This run uses the IHP SG13G2 PDK with a modified .lib file. The gates' delay, capacitance and power values were changed, so the results differ from those of the original IHP SG13G2. The other PDK files (.lef, .gds, wire RC) are unchanged.

File: src/rtl/sync_flag_decoder.sv
// Multi-channel sync-word flag decoder: per-channel OFF/PEND/ON FSM with optional confirmation
// depth and refresh watchdog. Define SYNC_FLAG_ERR_CNT_EN to count unrecognised words.
module sync_flag_decoder #(
   parameter real                              TCQ         = 0.1,
   parameter int                               DATA_WIDTH  = 16,
   parameter int                               NUM_FLAGS   = 3,
   parameter logic [NUM_FLAGS*DATA_WIDTH-1:0]  SET_CODES   = {16'h5A53, 16'h5A51, 16'hACC1},
   parameter logic [NUM_FLAGS*DATA_WIDTH-1:0]  CLR_CODES   = {16'h5A51, 16'h5A50, 16'hACC0},
   parameter int                               CONFIRM_CNT = 0,
   parameter int                               TIMEOUT_CYC = 0
) (
   input  logic                  clk_i,
   input  logic                  rst_n_i,
   input  logic                  rx_valid_i,
   input  logic [DATA_WIDTH-1:0] rx_data_i,
   output logic [NUM_FLAGS-1:0]  flag_o,
   output logic [NUM_FLAGS-1:0]  flag_rise_o,
   output logic [NUM_FLAGS-1:0]  flag_fall_o,
   output logic [NUM_FLAGS-1:0]  timeout_o,
   input  logic                  timeout_clr_i,
   output logic [15:0]           err_cnt_o
);

   localparam int CW = (CONFIRM_CNT > 0) ? $clog2(CONFIRM_CNT + 1) : 1;
   localparam int TW = (TIMEOUT_CYC > 0) ? $clog2(TIMEOUT_CYC + 1) : 1;

   // TCQ is accepted for compatibility with older benches; registers here are zero-delay.
   if (TCQ < 0.0 || NUM_FLAGS < 1 || NUM_FLAGS > 16) begin : g_bad_param
      $error("sync_flag_decoder: illegal TCQ or NUM_FLAGS");
   end

   typedef enum logic [1:0] {ST_OFF, ST_PEND, ST_ON} state_t;

   state_t               state_q [NUM_FLAGS];
   logic [CW-1:0]        cnt_q   [NUM_FLAGS];
   logic [TW-1:0]        tmo_q   [NUM_FLAGS];
   logic [NUM_FLAGS-1:0] set_hit;
   logic [NUM_FLAGS-1:0] clr_hit;

   always_comb begin
      set_hit = '0;
      clr_hit = '0;
      for (int i = 0; i < NUM_FLAGS; i++) begin
         set_hit[i] = rx_valid_i && (rx_data_i == SET_CODES[i*DATA_WIDTH +: DATA_WIDTH]);
         clr_hit[i] = rx_valid_i && (rx_data_i == CLR_CODES[i*DATA_WIDTH +: DATA_WIDTH]);
      end
   end

   // Clear outranks set everywhere, so a channel whose set and clear codes coincide never asserts.
   always_ff @(posedge clk_i or negedge rst_n_i) begin
      if (!rst_n_i) begin
         for (int i = 0; i < NUM_FLAGS; i++) begin
            state_q[i] <= ST_OFF;
            cnt_q[i]   <= '0;
            tmo_q[i]   <= '0;
         end
         flag_o      <= '0;
         flag_rise_o <= '0;
         flag_fall_o <= '0;
         timeout_o   <= '0;
      end else begin
         flag_rise_o <= '0;
         flag_fall_o <= '0;
         if (timeout_clr_i) timeout_o <= '0;
         for (int i = 0; i < NUM_FLAGS; i++) begin
            case (state_q[i])
               ST_OFF: begin
                  if (set_hit[i] && !clr_hit[i]) begin
                     if (CONFIRM_CNT == 0) begin
                        state_q[i]     <= ST_ON;
                        tmo_q[i]       <= '0;
                        flag_o[i]      <= 1'b1;
                        flag_rise_o[i] <= 1'b1;
                     end else begin
                        state_q[i] <= ST_PEND;
                        cnt_q[i]   <= CW'(1);
                     end
                  end
               end
               ST_PEND: begin
                  if (clr_hit[i]) begin
                     state_q[i] <= ST_OFF;
                     cnt_q[i]   <= '0;
                  end else if (set_hit[i]) begin
                     if (cnt_q[i] == CW'(CONFIRM_CNT)) begin
                        state_q[i]     <= ST_ON;
                        cnt_q[i]       <= '0;
                        tmo_q[i]       <= '0;
                        flag_o[i]      <= 1'b1;
                        flag_rise_o[i] <= 1'b1;
                     end else begin
                        cnt_q[i] <= cnt_q[i] + CW'(1);
                     end
                  end else if (rx_valid_i) begin
                     state_q[i] <= ST_OFF;
                     cnt_q[i]   <= '0;
                  end
               end
               ST_ON: begin
                  if (clr_hit[i]) begin
                     state_q[i]     <= ST_OFF;
                     tmo_q[i]       <= '0;
                     flag_o[i]      <= 1'b0;
                     flag_fall_o[i] <= 1'b1;
                  end else if (set_hit[i]) begin
                     tmo_q[i] <= '0;
                  end else if (TIMEOUT_CYC != 0) begin
                     // A word arriving in the expiry cycle is handled above and pre-empts the timeout.
                     if (tmo_q[i] == TW'(TIMEOUT_CYC)) begin
                        state_q[i]     <= ST_OFF;
                        tmo_q[i]       <= '0;
                        flag_o[i]      <= 1'b0;
                        flag_fall_o[i] <= 1'b1;
                        timeout_o[i]   <= 1'b1;
                     end else begin
                        tmo_q[i] <= tmo_q[i] + TW'(1);
                     end
                  end
               end
               default: begin
                  state_q[i] <= ST_OFF;
                  cnt_q[i]   <= '0;
                  tmo_q[i]   <= '0;
                  flag_o[i]  <= 1'b0;
               end
            endcase
         end
      end
   end

`ifdef SYNC_FLAG_ERR_CNT_EN
   // Saturating count of valid words that match no set or clear code on any channel.
   always_ff @(posedge clk_i or negedge rst_n_i) begin
      if (!rst_n_i) begin
         err_cnt_o <= 16'h0000;
      end else if (rx_valid_i && !(|(set_hit | clr_hit)) && (err_cnt_o != 16'hFFFF)) begin
         err_cnt_o <= err_cnt_o + 16'h0001;
      end
   end
`else
   assign err_cnt_o = 16'h0000;
`endif

endmodule

File: config.mk
export PLATFORM = ihp-sg13g2
export DESIGN_NAME = sync_flag_decoder
export DESIGN_NICKNAME = d
export VERILOG_FILES = /design/src/rtl/sync_flag_decoder.sv
export SDC_FILE = /design/constraint.sdc
export NUM_CORES = 1
export LEC_CHECK = 0
export BUFFER_PORTS_ARGS = -buffer_cell sg13g2_buf_2
export CORE_AREA = 25 25 88 91
export DETAILED_ROUTE_END_ITERATION = 12
export DIE_AREA = 0 0 113 116
export HOLD_SLACK_MARGIN = 0.06
export LIB_FILES = /design/modified/sg13g2_stdcell_typ_1p20V_25C.lib
export PLACE_DENSITY = 0.67
export REMOVE_ABC_BUFFERS = 1
export SYNTH_ARGS = -nofsm -noshare
export SYNTH_HDL_FRONTEND = slang
export SYNTH_SLANG_ARGS = --single-unit
File: constraint.sdc
create_clock -name clk_i -period 1.45 [get_ports clk_i]
set_clock_uncertainty 0.15 [all_clocks]
set_input_delay 0.145 -clock clk_i [delete_from_list [all_inputs] [get_ports clk_i]]
set_output_delay 0.145 -clock clk_i [all_outputs]
set_load 0.05 [all_outputs]
File: ihp-sg13g2_excerpts/config.mk
# Excerpt of ihp-sg13g2/config.mk
# The design's config.mk overrides what is set with ?=.
export DONT_USE_CELLS += \
sg13g2_lgcp_1 \
sg13g2_sighold \
sg13g2_slgcp_1 \
sg13g2_dfrbp_2
export MIN_ROUTING_LAYER    ?= Metal2
export MAX_ROUTING_LAYER    ?= Metal5
File: ihp-sg13g2_excerpts/tech.lef
# Excerpt of ihp-sg13g2/lef/sg13g2_tech.lef
LAYER Metal1
  TYPE ROUTING ;
  DIRECTION HORIZONTAL ;
  PITCH 0.42 ;
  WIDTH 0.16 ;
END Metal1
LAYER Metal2
  TYPE ROUTING ;
  DIRECTION VERTICAL ;
  PITCH 0.48 ;
  WIDTH 0.20 ;
END Metal2
LAYER Metal3
  TYPE ROUTING ;
  DIRECTION HORIZONTAL ;
  PITCH 0.42 ;
  WIDTH 0.20 ;
END Metal3
LAYER Metal4
  TYPE ROUTING ;
  DIRECTION VERTICAL ;
  PITCH 0.48 ;
  WIDTH 0.20 ;
END Metal4
LAYER Metal5
  TYPE ROUTING ;
  DIRECTION HORIZONTAL ;
  PITCH 0.42 ;
  WIDTH 0.20 ;
END Metal5
# Excerpt of ihp-sg13g2/lef/sg13g2_stdcell.lef
SITE CoreSite
  CLASS CORE ;
  SIZE 0.48 BY 3.78 ;
END CoreSite
File: ihp-sg13g2_excerpts/setRC.tcl
# Excerpt of ihp-sg13g2/setRC.tcl
# Resistance in kohm and capacitance in pF, per um of wire. Final timing uses extracted values instead.
set_layer_rc -layer Metal2 -resistance 2.53519E-03 -capacitance 1.69121E-04
set_layer_rc -layer Metal3 -resistance 1.54329E-03 -capacitance 1.82832E-04
set_layer_rc -layer Metal4 -resistance 6.31424E-04 -capacitance 1.66454E-04
set_layer_rc -layer Metal5 -resistance 6.84051E-04 -capacitance 8.57431E-05
set_wire_rc -signal -resistance 2.07259E-03 -capacitance 1.73072E-04
set_wire_rc -clock -resistance 2.48603E-03 -capacitance 1.44812E-04
File: ihp-sg13g2_excerpts/modified/cells.lib
/* modified .lib (not the original values) */
/* An excerpt, not the whole library; the values are the modified ones that the flow read. It holds,
   for a selection of cell families, the type with the most instances after synthesis of the first
   run. It also covers part of the worst setup path after synthesis of the first run. Delay tables
   are given for some arcs of that path, cut to the rows and columns near its slews and loads. Of an
   arc's conditions, only those that set its delay on the path are kept. Further tables are
   examples, with their first few index points only. Other cells, attributes and tables are omitted.
   */
/* /design/modified/sg13g2_stdcell_typ_1p20V_25C.lib (modified) */
library (sg13g2_stdcell_typ_1p20V_25C) {
  delay_model : table_lookup;
  capacitive_load_unit (1,pf);
  leakage_power_unit : "1pW";
  time_unit : "1ns";
  voltage_unit : "1V";
  nom_voltage : 1.2;
  power_lut_template (POWER_7x7ds1) {
    variable_1 : input_transition_time;
    variable_2 : total_output_net_capacitance;
  }
  lu_table_template (TIMING_DELAY_7x7ds1) {
    variable_1 : input_net_transition;
    variable_2 : total_output_net_capacitance;
  }
  power_lut_template (passive_POWER_7x1ds1) {
    variable_1 : input_transition_time;
  }
  cell (sg13g2_and3_1) {
    area : 12.7008;
    cell_leakage_power : 262.525;
    pin (X) {
      direction : "output";
      function : "(A*B*C)";
      max_capacitance : 0.3;
      timing () {
        related_pin : "A";
        timing_sense : positive_unate;
        timing_type : combinational;
        cell_rise (TIMING_DELAY_7x7ds1) {
          index_1 ("0.0186, 0.0966");
          index_2 ("0.001, 0.0234");
          values ( \
            "0.0988904, 0.182059", \
            "0.13387, 0.2176" \
          );
        }
      }
    }
    pin (A) {
      direction : "input";
      capacitance : 0.00230751;
    }
    pin (B) {
      direction : "input";
      capacitance : 0.00228811;
    }
    pin (C) {
      direction : "input";
      capacitance : 0.00229546;
    }
  }
  cell (sg13g2_buf_1) {
    area : 7.2576;
    cell_leakage_power : 193.055;
    pin (X) {
      direction : "output";
      function : "A";
      max_capacitance : 0.3;
      timing () {
        related_pin : "A";
        timing_sense : positive_unate;
        timing_type : combinational;
        cell_rise (TIMING_DELAY_7x7ds1) {
          index_1 ("0.0186, 0.0966, 0.174");
          index_2 ("0.001, 0.0234");
          values ( \
            "0.0740543, 0.171819", \
            "0.123632, 0.22235", \
            "0.154644, 0.254461" \
          );
        }
      }
      internal_power () {
        related_pin : "A";
        rise_power (POWER_7x7ds1) {
          index_1 ("0.0186, 0.0966, 0.174");
          index_2 ("0.001, 0.0234, 0.039");
          values ( \
            "0.0054287, 0.0058182, 0.0058082", \
            "0.0051709, 0.00549015, 0.00556311", \
            "0.00520699, 0.00544119, 0.00544938" \
          );
        }
      }
    }
    pin (A) {
      direction : "input";
      capacitance : 0.00183335;
    }
  }
  cell (sg13g2_dfrbpq_1) {
    area : 48.9888;
    cell_leakage_power : 638.145;
    pin (Q) {
      direction : "output";
      function : "IQ";
      max_capacitance : 0.3;
      timing () {
        related_pin : "CLK";
        timing_sense : non_unate;
        timing_type : rising_edge;
        cell_rise (TIMING_DELAY_7x7ds1) {
          index_1 ("0.0186, 0.0966, 0.174");
          index_2 ("0.001, 0.0234");
          values ( \
            "0.225089, 0.319041", \
            "0.279192, 0.373971", \
            "0.316155, 0.41076" \
          );
        }
      }
    }
    pin (CLK) {
      direction : "input";
      capacitance : 0.0034344;
      internal_power () {
        rise_power (passive_POWER_7x1ds1) {
          index_1 ("0.0186, 0.0966, 0.174");
          values ( \
            "0.010384, 0.0100209, 0.0100457" \
          );
        }
      }
    }
    pin (D) {
      direction : "input";
      capacitance : 0.00176033;
    }
    pin (RESET_B) {
      direction : "input";
      capacitance : 0.00630746;
    }
    ff (IQ,IQN) {
      clear : "RESET_B'";
      clocked_on : "CLK";
      next_state : "D";
    }
  }
  cell (sg13g2_inv_1) {
    area : 5.4432;
    cell_leakage_power : 68.0435;
    pin (Y) {
      direction : "output";
      function : "!(A)";
      max_capacitance : 0.3;
    }
    pin (A) {
      direction : "input";
      capacitance : 0.00235131;
    }
  }
  cell (sg13g2_inv_2) {
    area : 7.2576;
    pin (Y) {
      direction : "output";
      function : "!(A)";
      max_capacitance : 0.6;
      timing () {
        related_pin : "A";
        timing_sense : negative_unate;
        timing_type : combinational;
        cell_rise (TIMING_DELAY_7x7ds1) {
          index_1 ("0.0186, 0.0966");
          index_2 ("0.001, 0.0468");
          values ( \
            "0.0178818, 0.0843021", \
            "0.0336635, 0.126716" \
          );
        }
      }
    }
    pin (A) {
      direction : "input";
      capacitance : 0.0046534;
    }
  }
  cell (sg13g2_mux2_1) {
    area : 18.144;
    cell_leakage_power : 416.313;
    pin (X) {
      direction : "output";
      function : "(!S*A0)+(S*A1)";
      max_capacitance : 0.3;
      timing () {
        related_pin : "S";
        timing_sense : negative_unate;
        timing_type : combinational;
        when : "(A0 * !A1)";
        cell_fall (TIMING_DELAY_7x7ds1) {
          index_1 ("0.0186, 0.0966, 0.174");
          index_2 ("0.001, 0.0234, 0.039");
          values ( \
            "0.235632, 0.347963, 0.409379", \
            "0.292386, 0.404595, 0.466218", \
            "0.328552, 0.44056, 0.502437" \
          );
        }
      }
    }
    pin (A0) {
      direction : "input";
      capacitance : 0.00228005;
    }
    pin (A1) {
      direction : "input";
      capacitance : 0.00236538;
    }
    pin (S) {
      direction : "input";
      capacitance : 0.00414125;
    }
  }
  cell (sg13g2_nand2b_1) {
    area : 9.072;
    cell_leakage_power : 185.21;
    pin (Y) {
      direction : "output";
      function : "!(!A_N*B)";
      max_capacitance : 0.3;
    }
    pin (A_N) {
      direction : "input";
      capacitance : 0.0027803;
    }
    pin (B) {
      direction : "input";
      capacitance : 0.00375146;
    }
  }
  cell (sg13g2_nand4_1) {
    area : 10.8864;
    pin (Y) {
      direction : "output";
      function : "!(A*B*C*D)";
      max_capacitance : 0.3;
      timing () {
        related_pin : "D";
        timing_sense : negative_unate;
        timing_type : combinational;
        cell_fall (TIMING_DELAY_7x7ds1) {
          index_1 ("0.0186, 0.0966, 0.174");
          index_2 ("0.001, 0.0234, 0.039, 0.0648");
          values ( \
            "0.100377, 0.315677, 0.463961, 0.708484", \
            "0.131641, 0.350882, 0.499603, 0.745114", \
            "0.153065, 0.379258, 0.52863, 0.774104" \
          );
        }
      }
    }
    pin (A) {
      direction : "input";
      capacitance : 0.00356008;
    }
    pin (B) {
      direction : "input";
      capacitance : 0.00373282;
    }
    pin (C) {
      direction : "input";
      capacitance : 0.00375605;
    }
    pin (D) {
      direction : "input";
      capacitance : 0.00371918;
    }
  }
  cell (sg13g2_nor4_1) {
    area : 10.8864;
    cell_leakage_power : 92.7785;
    pin (Y) {
      direction : "output";
      function : "!(A+B+C+D)";
      max_capacitance : 0.3;
      internal_power () {
        related_pin : "D";
        rise_power (POWER_7x7ds1) {
          index_1 ("0.0186, 0.0966, 0.174");
          index_2 ("0.001, 0.0234, 0.039");
          values ( \
            "0.00383255, 0.00415893, 0.00414648", \
            "0.00365281, 0.003913, 0.00394562", \
            "0.00376009, 0.00383996, 0.00387615" \
          );
        }
      }
    }
    pin (A) {
      direction : "input";
      capacitance : 0.00307635;
    }
    pin (B) {
      direction : "input";
      capacitance : 0.00309309;
    }
    pin (C) {
      direction : "input";
      capacitance : 0.0030615;
    }
    pin (D) {
      direction : "input";
      capacitance : 0.00291757;
    }
  }
  cell (sg13g2_nor4_2) {
    area : 21.7728;
    pin (Y) {
      direction : "output";
      function : "!(A+B+C+D)";
      max_capacitance : 0.6;
      timing () {
        related_pin : "B";
        timing_sense : negative_unate;
        timing_type : combinational;
        cell_rise (TIMING_DELAY_7x7ds1) {
          index_1 ("0.174, 0.3294, 0.6408");
          index_2 ("0.001, 0.0468, 0.078");
          values ( \
            "0.170527, 0.493513, 0.706578", \
            "0.19669, 0.539818, 0.75403", \
            "0.228259, 0.622204, 0.845773" \
          );
        }
      }
    }
    pin (A) {
      direction : "input";
      capacitance : 0.00593165;
    }
    pin (B) {
      direction : "input";
      capacitance : 0.00588867;
    }
    pin (C) {
      direction : "input";
      capacitance : 0.00584222;
    }
    pin (D) {
      direction : "input";
      capacitance : 0.00569999;
    }
  }
  cell (sg13g2_or2_1) {
    area : 9.072;
    cell_leakage_power : 207.96;
    pin (X) {
      direction : "output";
      function : "(A+B)";
      max_capacitance : 0.3;
      timing () {
        related_pin : "A";
        timing_sense : positive_unate;
        timing_type : combinational;
        cell_rise (TIMING_DELAY_7x7ds1) {
          index_1 ("0.0186, 0.0966");
          index_2 ("0.001, 0.0234");
          values ( \
            "0.0704584, 0.152926", \
            "0.116913, 0.200035" \
          );
        }
      }
    }
    pin (A) {
      direction : "input";
      capacitance : 0.00261688;
    }
    pin (B) {
      direction : "input";
      capacitance : 0.00243495;
    }
  }
  cell (sg13g2_tielo) {
    area : 7.2576;
    cell_leakage_power : 67.6822;
    pin (L_LO) {
      direction : "output";
      function : "0";
    }
  }
}
# results with the modified .lib
; ---- Cells and area after synthesis of the first run, for the excerpt's cell types
[synth_cell_usage]
columns = cell, count, total_area_um2
row1 = buf_1, 19, 137.9
row2 = dfrbpq_1, 9, 440.9
row3 = nor4_1, 5, 54.4
row4 = and3_1, 4, 50.8
row5 = inv_1, 4, 21.8
row6 = mux2_1, 3, 54.4
row7 = nand2b_1, 3, 27.2
row8 = nor4_2, 2, 43.5
row9 = nand4_1, 2, 21.8
row10 = or2_1, 1, 9.1
row11 = inv_2, 1, 7.3
row12 = tielo, 1, 7.3
row13 = types not in the excerpt (5), 10, 88.9
row14 = all cells, 64, 965.3

; ---- Cell delays on the worst setup path before layout of the first run
; OpenSTA, ideal clock, no wires.
[synth_launch]
path_type = input-to-reg
port_arrival_ns = 0.1450
[synth_path_arcs]
columns = cell, pins, edges, input_slew_ns, fanout, output_load_pF, arc_delay_ns
row1 = inv_2, A -> Y, fall -> rise, 0.0000, 1, 0.0039, 0.0179
row2 = nand4_1, D -> Y, rise -> fall, 0.0121, 8, 0.0266, 0.3435
row3 = nor4_2, B -> Y, fall -> rise, 0.3837, 1, 0.0042, 0.2266
row4 = mux2_1, S -> X, rise -> fall, 0.1481, 1, 0.0018, 0.3203
[synth_path_end]
arrival_time_ns = 1.0533
required_time_ns = 1.1047
setup_slack_ns = 0.0513

# results with the modified .lib
==> run metrics, run 1 <==
tap cells=0; cell leakage power=206 nW; most common cell after layout, fill and taps aside=buf_2; CTS tree=built; final hold vios=0; setup bufs post-CTS=0; worst skew pair latency=0.24 ns; Metal2 usage=0.0570; Final Core Density=0.330; RD Place Congestion=0.565; Root Buffer=buf_2; 1st-iter DRT viols=13; worst min path class=input port to asynchronous set/reset pin; nets=122; H-tree depth=1; drt wl/cell=26.7 µm; initial antenna violation count=0; critical path endpoint category=flop; Initial Util=0.241; worst-path cell chain=buf_2 > dlygate4sd3_1 > nor4_1 > and3_1; Slew Viols, Final=0; filler instances=277; vias in the first global route=502; Die Area=13100 µm²; TritonCTS buffer count=3; pre-CTS setup slack=0.00416 ns; Ant. Diodes=0; Fmax=777 MHz; CP Class=input port to flop; Least-Margin Pin Slew=0.246 ns; CP max stage delay=0.57 ns; first-pass GRT wire length=3870 µm; clk slew on worst S/H paths=0.09 ns; cell count after synthesis=64; Pwr Density=391 nW/µm²; Pre-Repair DR Iteration Count=2; routed vias=438; GR Metal4 Demand/Resource=0; setup ws final=0.163 ns; dpl hpwl=2420 µm; gr usage total=0.0285; setup TNS=0 ns; Avg Synthesized Cell Area=15.1 µm²; minimum clock period=1.29 ns; Clock Path Buffers=2; post-synthesis cell area=965 µm²; dpl cells=94; Seq/Total Area, Yosys=0.457; area grow syn2layout=37.2%; Port Buffer Count=27; MaxCap Viol Count=0; status=complete, no violations; die span in y=116 µm; Worst setup SP type=input port; final period utilization=0.888; number of library cell types mapped by synthesis=17; worst path required time=1.38 ns; CP max-delay cell=dlygate4sd3_1; # IOs=48; GRT Residual Overflow=0; core box area=4010 µm²; proportion of layout cells with a drive suffix above 1=0.347; commonest non-fill, non-tap cells in the layout=buf_2 (31), tielo (19), dfrbpq_1 (9), nor4_1 (5); Metal3 Usage GRT=0.0566; CP Max Fanout=4; die width=113 µm; gr busiest metal=Metal2; Yosys warnings=1; final setup vio count=0; RSZ-0062 raised after global routing=false; Worst VDD drop=0.366 mV; max-fanout violation count=0; largest net degree at the start of global routing=7; WL final=2700 µm; DRC=0; vias per cell=4.34; Num Clock Sinks=9; Finished Layout Cells=101; Routed Antenna Nets=0; Critical Path AT=1.22 ns; slew margin rel.=0.902; # resized after CTS=0; cts hold-fix bufs=3; flops & latches, synth=9; Rows=17
[area by class of cell]
class                      instances  area [µm²]  share of cell area
clock buffer                       4        41.7              0.0315
multi-input combinational         30         350               0.264
timing repair buffer              34         325               0.245
sequential                         9         441               0.333
tie                               19         138               0.104
inverter                           5        29.0              0.0219
[power by group]
part	switching [mW]	internal (mW)	total, mW
Sequential	0.0000296	0.311	0.311
Clock	0.0540	0.0622	0.116
Combinational	0.0691	0.0218	0.0910
[synthesized netlist by cell type, drive strengths merged]
| cell type | instances | share of area |
|---|---|---|
| and2 | 1 | 0.0094 |
| and3 | 4 | 0.053 |
| buf | 19 | 0.14 |
| dfrbpq | 9 | 0.46 |
| inv | 5 | 0.030 |
| mux2 | 3 | 0.056 |
| nand2 | 3 | 0.023 |
| nand2b | 3 | 0.028 |
| nand3b | 2 | 0.026 |
| nand4 | 2 | 0.023 |
| nor2 | 2 | 0.015 |
| nor2b | 2 | 0.019 |
| nor4 | 7 | 0.10 |
| or2 | 1 | 0.0094 |
| tielo | 1 | 0.0075 |
[metrics by stage]
stage / cell area (µm²) / total power, mW / hold WS (ns)
2_1_floorplan: 958 / 0.376 / 0.0788
3_3_place_gp: 1230 / 0.399 / 0.258
4_1_cts: 1320 / 0.515 / 0.0840
3_5_place_dp: 1230 / 0.401 / 0.263
5_1_grt: 1320 / 0.531 / 0.0987
6_report: 1320 / 0.518 / 0.0863
[state kept, by name, indices dropped and copies added (netlist names)]
signal       cells
flag_rise_o      3
flag_o           3
flag_fall_o      3
[cell families (layout without fill, tap and decap cells)]
logic type | Yosys count | after routing | synth area share
buf+inv | 24 | 43 | 0.173
mux | 3 | 3 | 0.0564
flops | 9 | 9 | 0.457
simple gates | 27 | 27 | 0.306
other cells | 1 | 19 | 0.00752
[critical path: cells and delay by family]
kind / cells / cell delay [ns]
buf+inv: 2 / 0.67
simple gates: 2 / 0.40
[layer usage]
layer	vias to the layer above	share of wire	routed length (µm)
Metal1	258	-	-
Metal2	180	0.42	1150
Metal3	0	0.58	1550
Metal4	0	0	0
Metal5	-	0	0
[worst paths after layout]
check | from | end | slack [ns] | cells after the start
max | rx_data_i[0] | flag_fall_o[0]$_DFF_PN0_ | 0.16 | 4
min | rst_n_i | flag_fall_o[1]$_DFF_PN0_ | 0.09 | 1
max reg2reg | flag_o[0]$_DFFE_PN0P_ | flag_rise_o[0]$_DFF_PN0_ | 0.54 | 2
min reg2reg | flag_o[2]$_DFFE_PN0P_ | flag_fall_o[2]$_DFF_PN0_ | 0.28 | 2
max in group asynchronous | rst_n_i | flag_fall_o[2]$_DFF_PN0_ | 0.75 | 2
min in group clk_i | rx_data_i[1] | flag_fall_o[1]$_DFF_PN0_ | 0.09 | 3
Note: power is estimated with default switching activity, not from simulation.
==> run 2, diff against run 1 <==
--- a/config.mk
+++ b/config.mk
@@ -12,6 +12,7 @@
 export HOLD_SLACK_MARGIN = 0.06
 export LIB_FILES = /design/modified/sg13g2_stdcell_typ_1p20V_25C.lib
 export PLACE_DENSITY = 0.67
+export RECOVER_POWER = 100
 export REMOVE_ABC_BUFFERS = 1
 export SYNTH_ARGS = -nofsm -noshare
 export SYNTH_HDL_FRONTEND = slang
# results with the modified .lib
==> run 2 against run 1 <==
  * Register-to-register slack lost 0.02 ns
  * Die area is the same
  * Sequential power barely moved
  * Cell area fell by 1.8%
  * Core utilization down 0.59 points
  * First-iteration DRC count up 54%
  * Power fell by 0.25%
  * Critical endpoint unchanged
==> run metrics, run 2 (synthesis gave the netlist of run 1 again) <==
status=complete, no violations; tap cells=0; P_int=394 µW; die width=113 µm; first-pass GRT wire length=3870 µm; nets=122; filler instances=284; Ant. Diodes=0; CTS tree=built; DRC=0; Metal3 wire length=1540 µm; cell leakage power=205 nW; Metal4 Wirelength=21 µm; Clock Path Buffers=2; clock share of power=0.225; RD Place Congestion=0.565; Root Buffer=buf_2; CP Class=input port to flop; Metal2 Routed Length=1120 µm; Psw=123 µW; gr usage total=0.0285; commonest non-fill, non-tap cells in the layout=tielo (19), buf_2 (18), buf_1 (16), dfrbpq_1 (9), nor4_1 (5); vias in the first global route=502; Critical Path AT=1.25 ns; die span in y=116 µm; combinational power share=0.174; 1st-iter DRT viols=20; clk slew on worst S/H paths=0.09 ns; switching share of power=0.238; CP Max Fanout=4; most common cell after layout, fill and taps aside=tielo; MaxCap Viol Count=0; TritonCTS buffer count=3; Total Power=517 µW; worst-path cell chain=buf_1 > dlygate4sd3_1 > nor4_1 > and3_1; Worst setup SP type=input port; vias per cell=4.35; CP max-delay cell=dlygate4sd3_1; worst min path class=input port to flop; dpl hpwl=2420 µm; Worst VDD drop=0.372 mV; Slew Viols, Final=0; proportion of layout cells with a drive suffix above 1=0.218; CP max stage delay=0.60 ns; slew margin rel.=0.859; Pwr Density=397 nW/µm²; setup TNS=0 ns; Die Area=13100 µm²; RSZ-0062 raised after global routing=false; largest net degree at the start of global routing=7; core box area=4010 µm²; routed vias=439; area grow syn2layout=34.8%; Initial Util=0.241; worst skew pair latency=0.23 ns; Fmax=759 MHz; Rows=17; drt wl/cell=26.5 µm; GRT Residual Overflow=0; Largest regs=flag_fall_o: 3 flops, flag_o: 3 flops, flag_rise_o: 3 flops; WL final=2680 µm; setup bufs post-CTS=0; # IOs=48; Num Clock Sinks=9; final hold vios=0; worst path required time=1.38 ns; Routed Antenna Nets=0; Least-Margin Pin Slew=0.354 ns; Pre-Repair DR Iteration Count=4; H-tree depth=1; critical path endpoint category=flop; max-fanout violation count=0; Port Buffer Count=27; sequential share of power=0.601; final period utilization=0.909; minimum clock period=1.32 ns; initial antenna violation count=0; final setup vio count=0
run 2: cell types whose count changed in the layout (fill, tap and decap cells not counted):
cell   delta
buf_1    +13
buf_2    -13
run 2: power by group through the flow:
stage	Combinational (mW)	Clock (mW)	Sequential, mW
after global placement	0.0806	0	0.319
after CTS	0.0871	0.118	0.310
after floorplan	0.0571	0	0.319
after global routing	0.0971	0.124	0.310
final	0.0900	0.116	0.311
after detailed placement	0.0823	0	0.319
run 2: final timing paths:
kind / cells after the start / end / from / slack (ns)
setup / recovery: 4 / flag_fall_o[0]$_DFF_PN0_ / rx_data_i[0] / 0.13
hold / removal: 3 / flag_fall_o[1]$_DFF_PN0_ / rx_data_i[1] / 0.09
setup reg to reg: 2 / flag_rise_o[0]$_DFF_PN0_ / flag_o[0]$_DFFE_PN0P_ / 0.52
hold reg to reg: 2 / flag_fall_o[2]$_DFF_PN0_ / flag_o[2]$_DFFE_PN0P_ / 0.28
max in group asynchronous: 2 / flag_fall_o[2]$_DFF_PN0_ / rst_n_i / 0.64
min in group asynchronous: 1 / flag_fall_o[1]$_DFF_PN0_ / rst_n_i / 0.21
run 2: stage by stage:
stage | setup WS (ns) | instances | hold slack [ns] | utilization | area [µm²]
floorplan | 0.0513 | 63 | 0.0788 | - | 958
global placement | 0.0435 | 94 | 0.258 | 0.308 | 1230
detailed placement | 0.00416 | 94 | 0.263 | 0.308 | 1230
CTS | 0.162 | 101 | 0.0840 | 0.330 | 1320
global route | 0.0768 | 101 | 0.102 | 0.324 | 1300
finish | 0.132 | 101 | 0.0873 | 0.324 | 1300
run 2: repair_timing:
item	in CTS	in global routing
hold buffers	3	0
endpoints found under the hold margin	6	0
resized for setup	0	0
run 2: critical path, delay by kind of cell:
kind	cells	cell delay, ns
buffers and inverters	2	0.71
and+or+nand+nor	2	0.40
run 2: layer usage:
layer | track usage | vias to the layer above | share of wire
Metal5 | 0 | - | 0
Metal4 | 0 | 0 | 0.0078
Metal3 | 0.0566 | 5 | 0.57
Metal2 | 0.0570 | 176 | 0.42
Metal1 | - | 258 | -
run 2: layout make-up:
type,count,area (µm²),area share
timing repair buffer,34,301,0.232
tie,19,138,0.106
multi-input combinational,30,350,0.269
clock buffer,4,41.7,0.0321
sequential,9,441,0.339
inverter,5,29.0,0.0223
==> run 3, diff against run 2 <==
--- a/config.mk
+++ b/config.mk
@@ -5,7 +5,7 @@
 export SDC_FILE = /design/constraint.sdc
 export NUM_CORES = 1
 export LEC_CHECK = 0
-export BUFFER_PORTS_ARGS = -buffer_cell sg13g2_buf_2
+export BUFFER_PORTS_ARGS = -buffer_cell sg13g2_buf_4
 export CORE_AREA = 25 25 88 91
 export DETAILED_ROUTE_END_ITERATION = 12
 export DIE_AREA = 0 0 113 116
# results with the modified .lib
==> run 3 against run 2 <==
  * Sequential power about the same
  * Critical path depth decreased by 1
  * Hold slack got worse by 0.0081 ns
  * Non-clock buffer count increased by 1
  * Routed wire length increased by 4.5%
  * Critical path type unchanged
  * Largest power group unchanged
==> run metrics, run 3 (synthesis gave the netlist of run 1 again) <==
Clock Path Buffers=2; MaxCap Viol Count=0; critical path endpoint category=flop; tap cells=0; core box area=4010 µm²; H-tree depth=1; setup bufs post-CTS=0; Psw=122 µW; switching share of power=0.231; Ant. Diodes=0; reg2reg end=flag_rise_o[0]$_DFF_PN0_; Routed Antenna Nets=0; cell leakage power=203 nW; drt wl/cell=27.4 µm; Buf+Inv Stages, Crit Path=2; worst skew pair latency=0.24 ns; most common cell after layout, fill and taps aside=tielo; minimum clock period=1.33 ns; Pre-Repair DR Iteration Count=4; CP Class=input port to flop; kind of cell adding the most delay to the critical path=buffers and inverters; worst-path cell chain=buf_1 > dlygate4sd3_1 > nor4_1; Worst VDD drop=1.02 mV; GRT Residual Overflow=0; Worst setup SP type=input port; R2R setup slack=0.53 ns; slew margin rel.=0.861; Fmax=750 MHz; final setup vio count=0; final hold vios=0; # IOs=48; clock share of power=0.219; Root Buffer=buf_2; status=complete, no violations; RSZ-0062 raised after global routing=false; critical path depth=3; setup TNS=0 ns; RD Place Congestion=0.566; largest net degree at the start of global routing=7; clk slew on worst S/H paths=0.08 ns; Die Area=13100 µm²; worst min path class=input port to flop; Rows=17; commonest non-fill, non-tap cells in the layout=tielo (19), buf_4 (17), buf_1 (13), dfrbpq_1 (9), nor4_1 (6); cts hold-fix bufs=4; Least-Margin Pin Slew=0.348 ns; Num Clock Sinks=9; CP endpoint=flag_rise_o[1]$_DFF_PN0_; dpl hpwl=2490 µm; initial antenna violation count=0; area grow syn2layout=45.5%; sequential share of power=0.590; CP Max Fanout=5; DRC=0; CTS tree=built; worst path required time=1.32 ns; first-pass GRT wire length=4000 µm; CP max stage delay=0.69 ns; proportion of layout cells with a drive suffix above 1=0.225; final period utilization=0.919; 1st-iter DRT viols=28; Slew Viols, Final=0; CP max-delay cell=dlygate4sd3_1; cell count of the worst reg-to-reg path=2; P_int=405 µW; nets=123; critical register-to-register path startpoint=flag_o[0]$_DFFE_PN0P_; gr usage total=0.0295; Pwr Density=375 nW/µm²; critical path startpoint=rx_data_i[1]; WL final=2800 µm; combinational power share=0.191; Largest regs=flag_fall_o: 3 flops, flag_o: 3 flops, flag_rise_o: 3 flops; die width=113 µm; dpl cells=94; # resized after CTS=0; Initial Util=0.241; Port Buffer Count=27; TritonCTS buffer count=3; vias in the first global route=517; die span in y=116 µm; routed vias=475; Finished Layout Cells=102; Critical Path AT=1.20 ns; vias per cell=4.66; max-fanout violation count=0
## run 3: cell count changes in the layout (fill, tap and decap cells not counted)
cell           change
buf_4             +16
buf_2             -14
buf_1              -3
dlygate4sd1_1      +1
dlygate4sd3_1      +1
nor4_1             +1
nor4_2             -1
## run 3: layer usage
metal	GRT usage	wire length [µm]	share of wire	vias to the layer above
Metal4	0	36	0.013	0
Metal3	0.0596	1650	0.59	8
Metal5	0	0	0	-
Metal2	0.0577	1110	0.40	207
Metal1	-	-	-	260
## run 3: metrics by stage
step	total power, mW	utilization	hold slack (ns)	setup slack, ns	cell area [µm²]
2_1_floorplan	0.376	-	0.0788	0.0513	958
3_3_place_gp	0.410	0.344	0.249	0.0523	1380
3_5_place_dp	0.411	0.344	0.253	0.0340	1380
4_1_cts	0.527	0.371	0.0707	0.164	1490
5_1_grt	0.546	0.350	0.0751	0.0624	1400
6_report	0.527	0.350	0.0792	0.117	1400
## run 3: power by group through the flow
stage	sequential (mW)	combinational (mW)	clock (mW)
2_1_floorplan	0.319	0.0571	0
3_3_place_gp	0.319	0.0911	0
3_5_place_dp	0.319	0.0923	0
4_1_cts	0.310	0.0990	0.118
5_1_grt	0.309	0.108	0.129
6_report	0.311	0.101	0.115
## run 3: area by class of cell
type / count / area, µm²
clock buffer: 4 / 41.7
fill: 273 / 2610
inverter: 5 / 29.0
multi-input combinational: 30 / 339
sequential: 9 / 441
tie: 19 / 138
timing repair buffer: 35 / 415
## run 3: worst min-delay path by stage
stage                      start                       end  slack, ns  cells past startpoint
floorplan           rx_data_i[1]  flag_rise_o[0]$_DFF_PN0_       0.08                      1
global placement    rx_data_i[1]  flag_rise_o[1]$_DFF_PN0_       0.25                      2
finish              rx_data_i[0]     flag_o[1]$_DFFE_PN0P_       0.08                      2
global route        rx_data_i[0]     flag_o[1]$_DFFE_PN0P_       0.08                      2
detailed placement  rx_data_i[1]  flag_rise_o[0]$_DFF_PN0_       0.25                      2
CTS                 rx_data_i[0]     flag_o[1]$_DFFE_PN0P_       0.07                      2
